## src/rtl/traffic_pkg.sv

```systemverilog
// traffic_pkg: shared state encoding, approach indices and counter sizing helpers
// for the intersection signal blocks. FLASH exists only when NIGHT_FLASH_EN is defined.
package traffic_pkg;

   typedef enum logic [2:0] {
      A_GREEN,
      A_YELLOW,
      ALLRED_AB,
      B_GREEN,
      B_YELLOW,
      ALLRED_BA
`ifdef NIGHT_FLASH_EN
      , FLASH
`endif
   } state_t;

   localparam logic APP_A = 1'b0;
   localparam logic APP_B = 1'b1;

   function automatic int unsigned max3(input int unsigned a, input int unsigned b,
                                        input int unsigned c);
      int unsigned m;
      m = (a > b) ? a : b;
      return (m > c) ? m : c;
   endfunction

   // Width of a counter holding 0..max_sec-1, never narrower than one bit.
   function automatic int unsigned cnt_width(input int unsigned max_sec);
      return (max_sec > 1) ? $clog2(max_sec) : 1;
   endfunction

endpackage

```

## src/rtl/sec_timebase.sv

```systemverilog
// sec_timebase: clk prescaler producing a one-cycle tick per second, plus a
// saturating count of elapsed seconds; both clear synchronously on clear.
module sec_timebase
   import traffic_pkg::*;
#(
   parameter int unsigned TICKS_PER_SEC = 50_000_000,
   parameter int unsigned MAX_SEC       = 10
) (
   input  logic                              clk,
   input  logic                              rst_n,
   input  logic                              clear,
   output logic                              sec_tick,
   output logic [cnt_width(MAX_SEC)-1:0]     sec_cnt
);

   localparam int unsigned PW = $clog2(TICKS_PER_SEC);
   localparam int unsigned CW = cnt_width(MAX_SEC);
   localparam logic [PW-1:0] PRESC_LAST = PW'(TICKS_PER_SEC - 1);
   localparam logic [CW-1:0] CNT_LAST   = CW'(MAX_SEC - 1);

   logic [PW-1:0] presc;

   assign sec_tick = (presc == PRESC_LAST);

   // Saturation keeps open-ended states (night flash) from wrapping the count.
   always_ff @(posedge clk or negedge rst_n) begin
      if (!rst_n) begin
         presc   <= '0;
         sec_cnt <= '0;
      end else if (clear) begin
         presc   <= '0;
         sec_cnt <= '0;
      end else begin
         presc <= sec_tick ? '0 : presc + 1'b1;
         if (sec_tick && (sec_cnt != CNT_LAST))
            sec_cnt <= sec_cnt + 1'b1;
      end
   end

endmodule

```

## src/rtl/intersection_scheduler.sv

```systemverilog
// intersection_scheduler: two-approach sequencer with pedestrian latching and a
// priority early green cut. Define NIGHT_FLASH_EN to add night_mode / FLASH.
module intersection_scheduler
   import traffic_pkg::*;
#(
   parameter int unsigned TICKS_PER_SEC  = 50_000_000,
   parameter int unsigned GREEN_SEC      = 10,
   parameter int unsigned YELLOW_SEC     = 1,
   parameter int unsigned ALLRED_SEC     = 1,
   parameter int unsigned MIN_GREEN_SEC  = 3,
   parameter int unsigned START_APPROACH = 0
) (
   input  logic       clk,
   input  logic       rst_n,
   input  logic       ped_req_a,
   input  logic       ped_req_b,
   input  logic       ped_priority,
`ifdef NIGHT_FLASH_EN
   input  logic       night_mode,
`endif
   output logic       red_a,
   output logic       yellow_a,
   output logic       green_a,
   output logic       red_b,
   output logic       yellow_b,
   output logic       green_b,
   output logic       walk_a,
   output logic       walk_b,
   output logic [1:0] ped_pending,
   output logic       sec_tick
);

   localparam int unsigned MAX_SEC = max3(GREEN_SEC, YELLOW_SEC, ALLRED_SEC);
   localparam int unsigned CW      = cnt_width(MAX_SEC);
   localparam logic [CW-1:0] GREEN_LAST  = CW'(GREEN_SEC - 1);
   localparam logic [CW-1:0] YELLOW_LAST = CW'(YELLOW_SEC - 1);
   localparam logic [CW-1:0] ALLRED_LAST = CW'(ALLRED_SEC - 1);
   localparam logic [CW-1:0] MIN_LAST    = CW'(MIN_GREEN_SEC - 1);
   localparam state_t RESET_STATE = (START_APPROACH != 0) ? B_GREEN : A_GREEN;

   state_t        state_q, state_d;
   logic [CW-1:0] sec_cnt;
   logic          tick, trans, enter_a, enter_b, cut_a, cut_b;
   logic [1:0]    pend_q, pend_d;
   logic          served_a_q, served_b_q;
`ifdef NIGHT_FLASH_EN
   logic          flash_on_q;
`endif

   sec_timebase #(.TICKS_PER_SEC(TICKS_PER_SEC), .MAX_SEC(MAX_SEC)) u_timebase (
      .clk     (clk),
      .rst_n   (rst_n),
      .clear   (trans),
      .sec_tick(tick),
      .sec_cnt (sec_cnt)
   );

   assign sec_tick    = tick;
   assign ped_pending = pend_q;
   assign trans       = (state_d != state_q);
   assign enter_a     = trans && (state_d == A_GREEN);
   assign enter_b     = trans && (state_d == B_GREEN);
   assign cut_a       = ped_priority && pend_q[APP_B] && (sec_cnt >= MIN_LAST);
   assign cut_b       = ped_priority && pend_q[APP_A] && (sec_cnt >= MIN_LAST);

   always_comb begin
      state_d = state_q;
      case (state_q)
         A_GREEN:   if (tick && ((sec_cnt == GREEN_LAST) || cut_a)) state_d = A_YELLOW;
         A_YELLOW:  if (tick && (sec_cnt == YELLOW_LAST)) state_d = ALLRED_AB;
         ALLRED_AB: if (tick && (sec_cnt == ALLRED_LAST)) begin
`ifdef NIGHT_FLASH_EN
            state_d = night_mode ? FLASH : B_GREEN;
`else
            state_d = B_GREEN;
`endif
         end
         B_GREEN:   if (tick && ((sec_cnt == GREEN_LAST) || cut_b)) state_d = B_YELLOW;
         B_YELLOW:  if (tick && (sec_cnt == YELLOW_LAST)) state_d = ALLRED_BA;
         ALLRED_BA: if (tick && (sec_cnt == ALLRED_LAST)) begin
`ifdef NIGHT_FLASH_EN
            state_d = night_mode ? FLASH : A_GREEN;
`else
            state_d = A_GREEN;
`endif
         end
`ifdef NIGHT_FLASH_EN
         FLASH:     if (tick && !night_mode) state_d = ALLRED_BA;
`endif
         default:   state_d = RESET_STATE;
      endcase
   end

   // A request arriving on the entry edge survives the clear and is served next round.
   always_comb begin
      pend_d        = pend_q;
      pend_d[APP_A] = ped_req_a | (pend_q[APP_A] & ~enter_a);
      pend_d[APP_B] = ped_req_b | (pend_q[APP_B] & ~enter_b);
   end

   always_ff @(posedge clk or negedge rst_n) begin
      if (!rst_n) begin
         state_q    <= RESET_STATE;
         pend_q     <= '0;
         served_a_q <= 1'b0;
         served_b_q <= 1'b0;
      end else begin
         state_q <= state_d;
         pend_q  <= pend_d;
         if (enter_a)    served_a_q <= pend_q[APP_A];
         else if (trans) served_a_q <= 1'b0;
         if (enter_b)    served_b_q <= pend_q[APP_B];
         else if (trans) served_b_q <= 1'b0;
      end
   end

`ifdef NIGHT_FLASH_EN
   always_ff @(posedge clk or negedge rst_n) begin
      if (!rst_n)
         flash_on_q <= 1'b0;
      else if (trans && (state_d == FLASH))
         flash_on_q <= 1'b1;
      else if ((state_q == FLASH) && tick)
         flash_on_q <= ~flash_on_q;
   end
`endif

   always_comb begin
      red_a    = 1'b0;
      yellow_a = 1'b0;
      green_a  = 1'b0;
      red_b    = 1'b0;
      yellow_b = 1'b0;
      green_b  = 1'b0;
      walk_a   = 1'b0;
      walk_b   = 1'b0;
      case (state_q)
         A_GREEN:  begin green_a  = 1'b1; red_b = 1'b1; walk_a = served_a_q; end
         A_YELLOW: begin yellow_a = 1'b1; red_b = 1'b1; end
         B_GREEN:  begin green_b  = 1'b1; red_a = 1'b1; walk_b = served_b_q; end
         B_YELLOW: begin yellow_b = 1'b1; red_a = 1'b1; end
`ifdef NIGHT_FLASH_EN
         FLASH:    begin yellow_a = flash_on_q; yellow_b = flash_on_q; end
`endif
         default:  begin red_a = 1'b1; red_b = 1'b1; end
      endcase
   end

endmodule
```

## config.mk

```make
export PLATFORM = asap7
export DESIGN_NAME = intersection_scheduler
export DESIGN_NICKNAME = d
export VERILOG_FILES = /design/src/rtl/traffic_pkg.sv /design/src/rtl/sec_timebase.sv /design/src/rtl/intersection_scheduler.sv
export SDC_FILE = /design/constraint.sdc
export NUM_CORES = 1
export LEC_CHECK = 0
export ABC_AREA = 1
export BUFFER_PORTS_ARGS = -buffer_cell BUFx4_ASAP7_75t_R
export CAP_MARGIN = 15
export CORE_ASPECT_RATIO = 0.8
export CORE_MARGIN = 3
export CORE_UTILIZATION = 30
export CORNER = TC
export CTS_CLUSTER_DIAMETER = 5
export DETAILED_ROUTE_END_ITERATION = 10
export PLACE_DENSITY = 0.58
export SLEW_MARGIN = 20
export SYNTH_ARGS = -nofsm -noshare
export SYNTH_HDL_FRONTEND = slang
export SYNTH_SLANG_ARGS = --single-unit
```

## constraint.sdc

```tcl
# times in ps, capacitances in fF
create_clock -name clk -period 360 [get_ports clk]
set_clock_uncertainty 15 [all_clocks]
set_input_delay 54 -clock clk [delete_from_list [all_inputs] [get_ports clk]]
set_output_delay 54 -clock clk [all_outputs]
set_load 5 [all_outputs]
```

=== Yosys cells after proc, flatten, opt, wreduce, memory -nomap -nowiden ===
Cells that the tools add are included.

* $add $sub $neg: 2
* Bitwise logic cells: 6
* Equal/unequal tests: 10
* Reductions and logical operators: 20
* Multiplexer cells: 22
* Magnitude comparators: 1

{| class="wikitable"
|+ Operators with widths
! operator !! count
|-
| 2-to-1 mux 26 bit || 2
|-
| adder 26 x 1 -> 26 bit (second input constant) || 1
|-
| == test 26 bit (second input constant) || 1
|-
| 2-to-1 mux 3 bit || 6
|-
| case mux 3 bit (6 select lines) || 1
|-
| 2-to-1 mux 1 bit || 11
|-
| logical AND 1 bit || 10
|-
| == test 3 x 2 -> 1 bit (second input constant) || 3
|-
| 2-to-1 mux 4 bit || 2
|-
| == test 3 bit (second input constant) || 2
|-
| zero test 3 bit || 2
|-
| nonzero test 2 bit || 3
|-
| adder 4 x 1 -> 4 bit (second input constant) || 1
|-
| == test 4 bit (second input constant) || 1
|-
| >= comparator 4 x 2 -> 1 bit (second input constant) || 1
|-
| zero test 4 bit || 1
|-
| inequality test 4 bit (second input constant) || 1
|-
| OR reduction 2 bit || 2
|-
| == test 3 x 1 -> 1 bit (second input constant) || 1
|-
| inequality test 3 bit || 1
|-
| AND 1 bit || 2
|-
| logical OR 1 bit || 2
|-
| inverter 1 bit || 2
|-
| OR 1 bit || 2
|}

* Register bits after elaboration: 37
* Logic and storage cells: 67
* Output and inout port bits: 11

=== Longest topological paths before layout ===
Gate-level depths: netlist of run 1.

* Depth in word-level cells: 11
* Gate-level depth with buffers: 14
* Mapped depth without buffers: 13

=== Cells and area by module ===
A second synthesis of run 1 with hierarchy kept.

* Cell total of the unflattened synthesis: 304
* Area total of the unflattened synthesis: 40.008 µm²

{| class="wikitable"
|+ By module, submodules not included
! module !! sequential area each (µm²) !! cells an instance !! times used !! area each (µm²)
|-
| sec_timebase || 11.372 || 225 || 1 || 30.370
|-
| intersection_scheduler || 2.654 || 79 || 1 || 9.637
|}

=== Worst setup path before layout of run 1 ===
OpenSTA, ideal clock, no wires.

* Path kind: register -> register
* From: register u_timebase.presc[18]
* To: register served_b_q
* Cell stages (with the launch flop): 15
* Arrival: 318.4 ps
* Data required time: 317.4 ps
* Clock period less this slack: 361.0 ps
* Path slack: -1.0 ps
* Cells stage by stage: DFFASRHQNx1 -> INVx1 -> NOR2x1 -> NAND2x1 -> NOR2x1 -> NAND2x2 -> NOR2x2 -> NAND2x2 -> INVx2 -> OAI21x1 -> INVx2 -> AOI21x1 -> NAND2x2 -> BUFx12f -> OAI21x1

* Cells in the longest elaborated chain, start to end: 7
* Elaborated cells between the ends (all ways): 16
* Those cells by class: eq/ne: 3; mux: 8; reduce/logical: 5

{| class="wikitable"
|+ Ends and longest elaborated chain
! element !! line !! text
|-
| from (decl) || sec_timebase.sv:21 || <nowiki>logic [PW-1:0] presc;</nowiki>
|-
| from (signal assigned) || sec_timebase.sv:34 || <nowiki>presc <= sec_tick ? '0 : presc + 1'b1;</nowiki>
|-
| == test 26 bit (*) || sec_timebase.sv:23 || <nowiki>assign sec_tick = (presc == PRESC_LAST);</nowiki>
|-
| logical AND 1 bit, on equally long branches || n/a ||
|-
| 2-to-1 mux 3 bit (tied with other cells) || intersection_scheduler.sv:80 || <nowiki>ALLRED_BA: if (tick && (sec_cnt == ALLRED_LAST)) begin</nowiki>
|-
| case mux 3 bit (6 select lines) (*) || intersection_scheduler.sv:68 || <nowiki>case (state_q)</nowiki>
|-
| inequality test 3 bit or == test 3 x 2 -> 1 bit (tied branches) || intersection_scheduler.sv:60, intersection_scheduler.sv:62 ||
|-
| logical AND 1 bit || intersection_scheduler.sv:62 || <nowiki>assign enter_b = trans && (state_d == B_GREEN);</nowiki>
|-
| 2-to-1 mux 1 bit or nonzero test 2 bit (tied branches) || n/a ||
|-
| to (signal assigned) || intersection_scheduler.sv:112 || <nowiki>if (enter_b) served_b_q <= pend_q[APP_B];</nowiki>
|-
| to (decl) || intersection_scheduler.sv:45 || <nowiki>logic served_a_q, served_b_q;</nowiki>
|}

Every way passes the cells marked *; elsewhere a longest branch is shown, timed or not.
A chain may end at the register's enable or synchronous reset.

=== Final worst setup path of run 1 ===
* From: register u_timebase.presc[24]
* To: register u_timebase.presc[14]

* Cells in the longest elaborated chain, start to end: 6
* Elaborated cells between the ends (all ways): 14
* Those cells by class: eq/ne: 2; mux: 9; reduce/logical: 3

{| class="wikitable"
|+ Ends and longest elaborated chain
! element !! line !! text
|-
| == test 26 bit (*) || sec_timebase.sv:23 ||
|-
| logical AND 1 bit, on equally long branches || n/a ||
|-
| 2-to-1 mux 3 bit (tied with other cells) || intersection_scheduler.sv:80 ||
|-
| case mux 3 bit (6 select lines) || intersection_scheduler.sv:68 ||
|-
| inequality test 3 bit || intersection_scheduler.sv:60 || <nowiki>assign trans = (state_d != state_q);</nowiki>
|-
| 2-to-1 mux 26 bit (*) || sec_timebase.sv:30 || <nowiki>end else if (clear) begin</nowiki>
|}

Marked as above.

==> impl_summary.log, run 1 <==
INFO  metric crit_type = flip-flop to flip-flop
INFO  metric vias = 2,850
INFO  metric outcome = complete, but fails checks
INFO  metric clk_root_buffer_cell = BUFx4_ASAP7_75t_R
INFO  metric clock.fmax = 2760 MHz
INFO  metric post_synth_inst_count = 329
INFO  metric route.detailed.wl_per_inst = 1.64 um
INFO  metric route.detailed.drc = 0
INFO  metric syn_area_per_cell = 0.136 um2
INFO  metric finalWeightedCongestion = 0.547
INFO  metric cts_num_sinks = 37
INFO  metric critical_path.n_buffers_inverters = 5
INFO  metric final_max_slew_viol_count = 0
INFO  metric numPortBuffers = 15
INFO  metric peakVddDrop = 1210 uV
INFO  metric setup_viol = 12
INFO  metric ys_seq_area_share = 31.4%
INFO  metric worst_skew_pair.late_latency = 56 ps
INFO  metric grt_remaining_overflow = 0
INFO  metric netlist-cell-type-count = 30
INFO  metric hold_path_class = input pin to flip-flop
INFO  metric yosys.area.top_type_share = 31.4%
INFO  metric worstPathMaxFanout = 11
INFO  metric relSlewSlack = 69.7%
INFO  metric dieHeight = 16.9 um
INFO  metric post_synth_instance_area = 44.6 um2
INFO  metric nFillCells = 692
INFO  metric critical_path_arrival = 387 ps
INFO  metric total_leakage_power = 51.5 nW
INFO  metric fin_crit_sh = 101%
INFO  metric design.die.area = 332 um2
INFO  metric die_w = 19.6 um
INFO  metric dp_hpwl = 667 um
INFO  metric max_cap_viol_count = 0
INFO  metric tritoncts.num_buffers = 5
INFO  metric floorplan.core_area = 143 um2
INFO  metric grt_pass1_wl = 1.34 mm
INFO  metric failed_checks = negative setup slack
INFO  metric max_stage_delay = 65 ps
INFO  metric placement.setup.worst_slack = -1.50 ps
INFO  metric startpoint_type = flip-flop
INFO  metric final-hold-violation-count = 0
INFO  metric htree_levels = 2
INFO  metric post_dp_cell_area = 51.6 um2
INFO  metric route.final.wire_length = 818 um
INFO  metric gr-usage-all-layers = 3.11%
INFO  metric postSynthRegisterBits = 37
INFO  metric crit_path_max_delay_family = simple AND/OR/NAND/NOR gates
INFO  metric min_period = 362 ps
INFO  metric detailedRoute.firstIterationViolations = 52
INFO  metric timing.hold.ws = 4.08 ps
INFO  metric power.density_cell_area = 2900 nW/um2
INFO  metric utilization_after_layout = 37.4%
INFO  metric final_critical_path_setup_slack = -2.34 ps
INFO  metric finalNetCount = 427
INFO  metric critical_path.cell_chain = BUFx3, INVx4, NOR2x2, NAND2x1, NOR2x1, NAND2x2, NOR2x2, NAND2x2, INVx2, OAI21x1, INVx2, AOI21x1, NAND2x2, BUFx12f, NOR2x2
INFO  metric floorplan.io_pins = 16
INFO  metric first_global_vias = 2,719
INFO  metric antenna_violating_nets_remaining = 0
INFO  metric synth.yosys.warnings = 1
INFO  metric synth-async-reset-ratio = 100%
INFO  metric antennaDiodeCount = 0
INFO  metric drive_gt1_share = 37.0%
INFO  metric vias_per_cell = 5.70
INFO  metric worst_pin_slew = 96.9 ps
INFO  metric post-route-cell-area = 53.6 um2
INFO  metric synth_largest_area_cell = DFFASRHQNx1_ASAP7_75t_R
INFO  metric std_cell_rows = 39
INFO  metric cts.path.max_buffers = 2
INFO  metric cts_tree = done
INFO  metric pin_count_of_the_biggest_net_entering_global_routing = 38
INFO  metric slowest_stage = DFFASRHQNx1_ASAP7_75t_R
INFO  metric clkSlewWorstSetupHoldPaths = 22 ps
INFO  metric worst-endpoint-required = 385 ps
INFO  metric dr.pass1.iters = 3
INFO  metric synth_area_leaders = DFFASRHQNx1_ASAP7_75t_R, NOR2x2_ASAP7_75t_R, NOR2x1_ASAP7_75t_R, NAND2x1_ASAP7_75t_R, NAND3x1_ASAP7_75t_R
INFO  metric tns = -11.1 ps
INFO  metric timing.critical_path.to_type = flip-flop
INFO  metric dominantRegCellSynth = DFFASRHQNx1_ASAP7_75t_R
INFO  metric rsz0062_at_grt = true
INFO  metric floorplan.initialDensity = 31.1%
INFO  metric flow.area_growth_from_synthesis = 20.1%
-- metrics by stage --
stage          std cells  total power, mW
2_1_floorplan        365           0.0764
3_3_place_gp         482           0.0803
3_5_place_dp         482           0.0804
4_1_cts              496            0.158
5_1_grt              500            0.162
6_report             500            0.155
-- sequential cells by signal, summed over array words and instances (netlist names) --
signal              cells
ped_pending             2
u_timebase.sec_cnt      4
u_timebase.presc       26
served_a_q              1
served_b_q              1
state_q                 3
-- worst min-delay path, stage by stage --
cell and delay [ps]:
BUFx4_ASAP7_75t_R 22, INVx1_ASAP7_75t_R 9, OAI21x1_ASAP7_75t_R 7
-- cell usage after synthesis (3+ instances only) --
cell type                 n
NAND3x1_ASAP7_75t_R      16
NOR2x2_ASAP7_75t_R       37
BUFx2_ASAP7_75t_R         3
XOR2x2_ASAP7_75t_R       11
NAND2x1_ASAP7_75t_R      34
NAND2x2_ASAP7_75t_R       8
INVx2_ASAP7_75t_R         4
XNOR2x2_ASAP7_75t_R       4
BUFx12f_ASAP7_75t_R       3
OR3x1_ASAP7_75t_R         8
AND3x1_ASAP7_75t_R       11
BUFx4f_ASAP7_75t_R        4
NOR2x1_ASAP7_75t_R       43
OA21x2_ASAP7_75t_R        4
AO21x1_ASAP7_75t_R        6
AND2x2_ASAP7_75t_R       11
INVx1_ASAP7_75t_R        41
AOI21x1_ASAP7_75t_R       4
DFFASRHQNx1_ASAP7_75t_R  37
AND4x1_ASAP7_75t_R        4
OAI21x1_ASAP7_75t_R      16
NOR3x1_ASAP7_75t_R        9
-- per-layer routing --
layer  vias to the layer above  routed length [um]  GRT usage (%)  part of all wire [%]
M1                        1161                   -              -                     -
M7                           -                   0              0                     0
M5                           0                  12          0.606                   1.5
M2                        1605                 407           7.93                    50
M6                           0                   0              0                     0
M3                          68                 361           5.55                    44
M4                          16                  36           1.01                   4.4
-- cells by family (layout without fill, tap and decap cells) --
group                     after synthesis  in the layout  share of synthesized area (%)
DFF                                    37             37                           31.4
other                                   1             37                         0.0981
buffers and inverters                  59            116                           8.73
xor gates and xnor gates               15             15                           5.39
AOI/OAI and AO/OA                      31             31                           7.55
and+or+nand+nor                       186            186                           46.8
-- final timing paths --
check / from / endpoint / slack [ps] / depth (start not counted)
min in group asynchronous: rst_n / u_timebase.presc[21]$_DFF_PN0_ / 12 / 2
min: ped_req_b / ped_pending[1]$_DFF_PN0_ / 4 / 3
min reg2reg: ped_pending[1]$_DFF_PN0_ / ped_pending[1]$_DFF_PN0_ / 41 / 1
max in group asynchronous: rst_n / u_timebase.presc[3]$_DFF_PN0_ / 288 / 2
max reg2reg: u_timebase.presc[24]$_DFF_PN0_ / u_timebase.presc[14]$_DFF_PN0_ / -2 / 15
max: u_timebase.presc[24]$_DFF_PN0_ / u_timebase.presc[14]$_DFF_PN0_ / -2 / 15
-- repair_timing --
item	CTS	global route
setup buffers	7	4
endpoints found under the hold margin	22	0
pin swaps	3	5
hold buffers	1	0
resized for setup	1	7
setup endpoints to repair	6	31
-- power by group --
| group | leakage [nW] | internal [mW] | switching (mW) |
|---|---|---|---|
| clock network | 0.904 | 0.0372 | 0.0398 |
| logic | 45.1 | 0.00178 | 0.00620 |
| registers | 5.50 | 0.0702 | 0.0000489 |
| total | 51.5 | 0.109 | 0.0460 |
-- layout by cell type (no fill, tap or decap), drive strengths merged, types with 8 or more instances in the layout --
master,n
BUF,68
TIEHI,37
OAI21,16
NOR3,9
NAND3,16
AND2,12
INV,48
NAND2,42
XOR2,11
AND3,11
DFFASRHQN,37
NOR2,80
OR3,8
-- area by class of cell --
type                            instances  area (um2)  area share, %
Tie cell                               37        1.62           3.02
Multi-Input combinational cell        232        26.6           49.7
Tap cell                               78        2.27           4.24
Timing Repair Buffer                   61        5.95           11.1
Inverter                               48        2.32           4.33
Sequential cell                        37        14.0           26.2
Clock buffer                            7       0.758           1.41
Note: power is estimated with default switching activity, not from simulation.
==> run 2, diff against run 1 <==
--- a/config.mk
+++ b/config.mk
@@ -10,11 +10,12 @@
 export CAP_MARGIN = 15
 export CORE_ASPECT_RATIO = 0.8
 export CORE_MARGIN = 3
-export CORE_UTILIZATION = 30
+export CORE_UTILIZATION = 40
 export CORNER = TC
 export CTS_CLUSTER_DIAMETER = 5
 export DETAILED_ROUTE_END_ITERATION = 10
-export PLACE_DENSITY = 0.58
+export PLACE_DENSITY = 0.69
+export RECOVER_POWER = 100
 export SLEW_MARGIN = 20
 export SYNTH_ARGS = -nofsm -noshare
 export SYNTH_HDL_FRONTEND = slang
==> run 2 against run 1 <==
Compared with the run above:
- the flow now finishes without violations
- register-to-register slack better by 2 ps
- critical path depth unchanged
- setup slack improved by 2.3 ps
- final cell count up 0.20%
- clock-buffer cell count unchanged
- wire length is 2.8% lower
- non-clock buffer count rose by 10
- die area down 17%
- hold slack improved by 1.7 ps
- critical path type unchanged
==> impl_summary.log, run 2 (synthesis gave the netlist of run 1 again) <==
INFO  metric outcome = completed
INFO  metric startpoint_type = flip-flop
INFO  metric route.detailed.drc = 0
INFO  metric switching_power = 0.0467 mW
INFO  metric route.detailed.wl_per_inst = 1.59 um
INFO  metric finalNetCount = 437
INFO  metric slowest_stage = DFFASRHQNx1_ASAP7_75t_R
INFO  metric post_dp_cell_area = 52.0 um2
INFO  metric fin_total_pwr = 0.157 mW
INFO  metric flow.area_growth_from_synthesis = 22.0%
INFO  metric dr.pass1.iters = 2
INFO  metric final_common_cell = BUFx3_ASAP7_75t_R
INFO  metric clkSlewWorstSetupHoldPaths = 22 ps
INFO  metric floorplan.core_area = 108 um2
INFO  metric critical_path.reg2reg.startpoint = u_timebase.presc[24]$_DFF_PN0_
INFO  metric rsz0062_at_grt = true
INFO  metric reg.largest.list = u_timebase.presc (26), u_timebase.sec_cnt (4), state_q (3)
INFO  metric most-common-layout-cells = BUFx3_ASAP7_75t_R, NOR2x1_ASAP7_75t_R, INVx1_ASAP7_75t_R
INFO  metric cts_num_sinks = 37
INFO  metric worstPathMaxFanout = 6
INFO  metric floorplan.initialDensity = 41.3%
INFO  metric drive_gt1_share = 39.0%
INFO  metric max_stage_delay = 63 ps
INFO  metric floorplan.io_pins = 16
INFO  metric min_period = 360 ps
INFO  metric die_w = 17.8 um
INFO  metric std_cell_rows = 34
INFO  metric worst_skew_pair.late_latency = 56 ps
INFO  metric antenna_violating_nets_remaining = 0
INFO  metric route.final.wire_length = 795 um
INFO  metric critical_path.cell_chain = BUFx3, INVx4, NOR2x2, NAND2x1, NOR2x1, NAND2x2, NOR2x2, NAND2x2, INVx2, OAI21x1, INVx2, AOI21x1, NAND2x2, BUFx6f, NOR2x2
INFO  metric critical_path.startpoint = u_timebase.presc[24]$_DFF_PN0_
INFO  metric maxUsedRoutingLayer = M5
INFO  metric detailedRoute.firstIterationViolations = 43
INFO  metric antennaDiodeCount = 0
INFO  metric dp_hpwl = 652 um
INFO  metric pin_count_of_the_biggest_net_entering_global_routing = 38
INFO  metric critical_path_arrival = 384 ps
INFO  metric grt_pass1_wl = 1.30 mm
INFO  metric hold_path_startpoint = ped_req_b
INFO  metric vias_per_cell = 5.71
INFO  metric setup_viol = 0
INFO  metric final_max_slew_viol_count = 0
INFO  metric m3_wirelength = 387 um
INFO  metric dieHeight = 15.4 um
INFO  metric fin_crit_sh = 100%
INFO  metric peakVddDrop = 1410 uV
INFO  metric finalWeightedCongestion = 0.557
INFO  metric power_report.internal_total = 0.110 mW
INFO  metric registers.top_by_ff_count = u_timebase.presc
INFO  metric wl_m2 = 353 um
INFO  metric combPwrFrac = 5.0%
INFO  metric critical_path.n_buffers_inverters = 5
INFO  metric tritoncts.num_buffers = 5
INFO  metric relSlewSlack = 47.8%
INFO  metric power.share.sequential = 44.8%
INFO  metric tns = 0 ps
INFO  metric clock.fmax = 2780 MHz
INFO  metric worstReg2RegEnd = u_timebase.presc[9]$_DFF_PN0_
INFO  metric crit_type = flip-flop to flip-flop
INFO  metric route.m4.wl = 38 um
INFO  metric sw_frac_of_total = 29.8%
INFO  metric cts.path.max_buffers = 2
INFO  metric clk_root_buffer_cell = BUFx4_ASAP7_75t_R
INFO  metric worst_pin_slew = 167 ps
INFO  metric gr-usage-all-layers = 3.57%
INFO  metric vias = 2,861
INFO  metric final-hold-violation-count = 0
INFO  metric crit_path_max_delay_family = simple AND/OR/NAND/NOR gates
INFO  metric hold_path_class = input pin to flip-flop
INFO  metric power.density_cell_area = 2880 nW/um2
INFO  metric worst_hold_path.endpoint = ped_pending[1]$_DFF_PN0_
INFO  metric htree_levels = 2
INFO  metric max_cap_viol_count = 0
INFO  metric design.die.area = 275 um2
INFO  metric largest_register_ffs = 26
INFO  metric cts_tree = done
INFO  metric r2r_setup_slack = 0.004 ps
INFO  metric total_leakage_power = 54.0 nW
INFO  metric grt_remaining_overflow = 0
INFO  metric r2r_cell_count = 15
INFO  metric worst-endpoint-required = 384 ps
INFO  metric hold_depth = 3
INFO  metric share_clk_of_total_power = 50.2%
INFO  metric post-route-cell-area = 54.4 um2
INFO  metric numPortBuffers = 15
INFO  metric first_global_vias = 2,642
INFO  metric timing.critical_path.to_type = flip-flop
==> run 2: worst max-delay path by stage <==
stage                                           endpoint  slack, ps  cells after the start
after floorplan                   served_b_q$_DFFE_PN0P_        0.5                     13
after global placement    u_timebase.presc[23]$_DFF_PN0_       -0.7                     12
after detailed placement  u_timebase.presc[11]$_DFF_PN0_         -3                     12
after CTS                 u_timebase.presc[23]$_DFF_PN0_         -3                     15
after global routing       u_timebase.presc[9]$_DFF_PN0_        -12                     15
final                      u_timebase.presc[9]$_DFF_PN0_      0.004                     15
==> run 2: tightest hold or removal path: stages <==
cell and delay (ps):
BUFx4_ASAP7_75t_R 22, INVx1_ASAP7_75t_R 9, OAI21x1_ASAP7_75t_R 8
==> run 2: final cells by class <==
class	instances	area [um2]
clock buffers	7	0.758
repair buffers	71	6.91
clock inverters	1	0.0729
fillers	564	53.7
tie cells	37	1.62
multi-input cells	232	26.7
flip-flops and latches	37	14.0
well taps	68	1.98
inverters	48	2.33
==> run 2: repair_timing <==
action                                 4_1_cts  5_1_grt
resized for setup                            4        9
endpoints found under the hold margin       27        0
setup endpoints to repair                   17       30
hold buffers                                 1        0
cloned                                       0        1
pin swaps                                    4       17
setup buffers                                3        8
==> run 2: through the flow <==
stage	hold slack, ps	instances	util [%]	worst slack (ps)
2_1_floorplan	17.8	365	-	0.538
4_1_cts	5.31	492	49.3	-2.93
5_1_grt	4.44	501	50.3	-11.7
6_report	5.79	501	50.3	0.00436
3_3_place_gp	41.4	480	48.1	-0.671
3_5_place_dp	41.8	480	48.1	-3.05
==> run 2: power by group through the flow <==
stage / combinational (mW) / sequential [mW] / clock (mW)
finish: 0.00785 / 0.0702 / 0.0787
global placement: 0.00774 / 0.0725 / 0
detailed placement: 0.00778 / 0.0725 / 0
global route: 0.00857 / 0.0702 / 0.0841
floorplan: 0.00386 / 0.0725 / 0
CTS: 0.00797 / 0.0702 / 0.0806
==> run 2: routing by layer <==
metal | global-route usage (%) | up-vias
M5 | 0.805 | 0
M2 | 8.79 | 1595
M1 | - | 1182
M6 | 0 | 0
M7 | 0 | -
M4 | 0.900 | 18
M3 | 6.73 | 66
==> run 3, diff against run 2 <==
--- a/config.mk
+++ b/config.mk
@@ -12,6 +12,7 @@
 export CORE_MARGIN = 3
 export CORE_UTILIZATION = 40
 export CORNER = TC
+export CTS_BUF_LIST = BUFx4_ASAP7_75t_R
 export CTS_CLUSTER_DIAMETER = 5
 export DETAILED_ROUTE_END_ITERATION = 10
 export PLACE_DENSITY = 0.69
==> run 3 against run 2 <==
Compared with the run above:
- critical path depth down 2
- final cell count did not move
- die area unchanged
- setup slack better by 0.51 ps
- highest routed layer unchanged
==> impl_summary.log, run 3 (synthesis gave the netlist of run 1 again) <==
INFO  metric hold_path_startpoint = ped_req_b
INFO  metric antenna_violating_nets_remaining = 0
INFO  metric r2r_cell_count = 13
INFO  metric wl_m2 = 349 um
INFO  metric tns = 0 ps
INFO  metric utilization_after_layout = 50.3%
INFO  metric worst_hold_path.endpoint = ped_pending[1]$_DFF_PN0_
INFO  metric worstReg2RegEnd = u_timebase.presc[7]$_DFF_PN0_
INFO  metric route.detailed.drc = 0
INFO  metric dr.pass1.iters = 2
INFO  metric power.density_cell_area = 2780 nW/um2
INFO  metric std_cell_rows = 34
INFO  metric r2r_setup_slack = 0.5 ps
INFO  metric clock.fmax = 2780 MHz
INFO  metric largest_register_ffs = 26
INFO  metric clkSlewWorstSetupHoldPaths = 22 ps
INFO  metric slowest_stage = DFFASRHQNx1_ASAP7_75t_R
INFO  metric numPortBuffers = 15
INFO  metric detailedRoute.firstIterationViolations = 41
INFO  metric gr-usage-all-layers = 3.56%
INFO  metric nFillCells = 564
INFO  metric cts_tree = done
INFO  metric critical_path_arrival = 383 ps
INFO  metric dieHeight = 15.4 um
INFO  metric finalWeightedCongestion = 0.557
INFO  metric vias = 2,880
INFO  metric floorplan.io_pins = 16
INFO  metric route.m4.wl = 44 um
INFO  metric die_w = 17.8 um
INFO  metric peakVddDrop = 1270 uV
INFO  metric reg.largest.list = u_timebase.presc (26), u_timebase.sec_cnt (4), state_q (3)
INFO  metric final_max_slew_viol_count = 0
INFO  metric final-hold-violation-count = 0
INFO  metric timing.critical_path.to_type = flip-flop
INFO  metric drive_gt1_share = 39.0%
INFO  metric grt_remaining_overflow = 0
INFO  metric clk_root_buffer_cell = BUFx4_ASAP7_75t_R
INFO  metric cpMostUsedCell = NAND2x2_ASAP7_75t_R
INFO  metric design.die.area = 275 um2
INFO  metric worst_skew_pair.late_latency = 56 ps
INFO  metric critical_path.reg2reg.startpoint = u_timebase.presc[11]$_DFF_PN0_
INFO  metric worst_pin_slew = 167 ps
INFO  metric critical_path.cell_chain = AND2x2, NAND2x1, NOR2x1, NAND2x2, NOR2x2, NAND2x2, INVx2, OAI21x1, INVx2, AOI21x1, NAND2x2, BUFx6f, NOR2x2
INFO  metric hold_path_class = input pin to flip-flop
INFO  metric rsz0062_at_grt = true
INFO  metric floorplan.initialDensity = 41.3%
INFO  metric route.final.wire_length = 796 um
INFO  metric worst-endpoint-required = 384 ps
INFO  metric m3_wirelength = 387 um
INFO  metric relSlewSlack = 48.0%
INFO  metric most-common-layout-cells = BUFx3_ASAP7_75t_R, NOR2x1_ASAP7_75t_R, INVx1_ASAP7_75t_R
INFO  metric min_period = 359 ps
INFO  metric fin_total_pwr = 0.151 mW
INFO  metric crit_type = flip-flop to flip-flop
INFO  metric antennaDiodeCount = 0
INFO  metric tritoncts.num_buffers = 5
INFO  metric registers.top_by_ff_count = u_timebase.presc
INFO  metric maxUsedRoutingLayer = M5
INFO  metric cts.path.max_buffers = 2
INFO  metric total_leakage_power = 53.8 nW
INFO  metric worstPathMaxFanout = 6
INFO  metric critical_path.n_buffers_inverters = 3
INFO  metric vias_per_cell = 5.75
INFO  metric first_global_vias = 2,645
INFO  metric hold_depth = 3
INFO  metric route.detailed.wl_per_inst = 1.59 um
INFO  metric htree_levels = 2
INFO  metric grt_pass1_wl = 1.30 mm
INFO  metric fin_crit_sh = 99.9%
INFO  metric floorplan.core_area = 108 um2
INFO  metric dp_hpwl = 652 um
INFO  metric finalNetCount = 437
INFO  metric max_stage_delay = 82 ps
INFO  metric max_cap_viol_count = 0
INFO  metric setup_viol = 0
INFO  metric outcome = completed
INFO  metric flow.area_growth_from_synthesis = 21.8%
INFO  metric crit_path_max_delay_family = simple AND/OR/NAND/NOR gates
INFO  metric cts_num_sinks = 37
INFO  metric startpoint_type = flip-flop
INFO  metric pin_count_of_the_biggest_net_entering_global_routing = 38
INFO  metric final_common_cell = BUFx3_ASAP7_75t_R
## run 3: tightest hold or removal path: cells and delay by family
| kind | cells | cell delay [ps] |
|---|---|---|
| AOI/OAI and AO/OA | 1 | 8 |
| buffers and inverters | 2 | 31 |
## run 3: layout make-up
cell class	instances	area [um2]	area share (%)
clock buffer	6	0.612	1.13
sequential	37	14.0	25.8
inverter	48	2.33	4.30
timing repair buffer	71	6.91	12.7
clock inverter	2	0.131	0.242
tie	37	1.62	2.98
tap	68	1.98	3.65
multi-input combinational	232	26.7	49.2
## run 3: per-layer routing
metal  up-vias  global-route usage [%]
M7           -                       0
M6           0                       0
M5           0                   0.762
M4          18                   0.900
M3          84                    6.75
M2        1596                    8.79
M1        1182                       -
## run 3: power breakdown
group	switching [mW]	internal (mW)
sequential	0.0000533	0.0702
combinational	0.00614	0.00166
clock	0.0409	0.0319
## run 3: how the worst max path moves through the flow
| stage | from | end | slack [ps] | cells past startpoint |
|---|---|---|---|---|
| final | u_timebase.presc[11]$_DFF_PN0_ | u_timebase.presc[7]$_DFF_PN0_ | 0.5 | 13 |
| after global placement | u_timebase.presc[11]$_DFF_PN0_ | u_timebase.presc[23]$_DFF_PN0_ | -0.7 | 12 |
| after global routing | u_timebase.presc[24]$_DFF_PN0_ | u_timebase.presc[7]$_DFF_PN0_ | -12 | 15 |
| after CTS | u_timebase.presc[24]$_DFF_PN0_ | u_timebase.presc[23]$_DFF_PN0_ | -3 | 15 |
| after floorplan | u_timebase.presc[20]$_DFF_PN0_ | served_b_q$_DFFE_PN0P_ | 0.5 | 13 |
| after detailed placement | u_timebase.presc[11]$_DFF_PN0_ | u_timebase.presc[11]$_DFF_PN0_ | -3 | 12 |
## run 3: what timing repair did
| item | in CTS | in global routing |
|---|---|---|
| setup buffers | 3 | 8 |
| resized for setup | 4 | 9 |
| gates cloned | 0 | 1 |
| endpoints found under the setup margin | 17 | 30 |
| hold endpoints to repair | 24 | 0 |
| hold buffers | 1 | 0 |
| pin swaps | 4 | 17 |
## run 3: metrics by stage
stage,hold slack (ps),setup WS [ps],instances,cell area [um2]
final,5.95,0.512,501,54.3
after global routing,4.64,-12.0,501,54.3
after CTS,5.48,-2.62,492,53.2
after global placement,41.4,-0.671,480,52.0
after floorplan,17.8,0.538,365,46.2
after detailed placement,41.8,-3.05,480,52.0
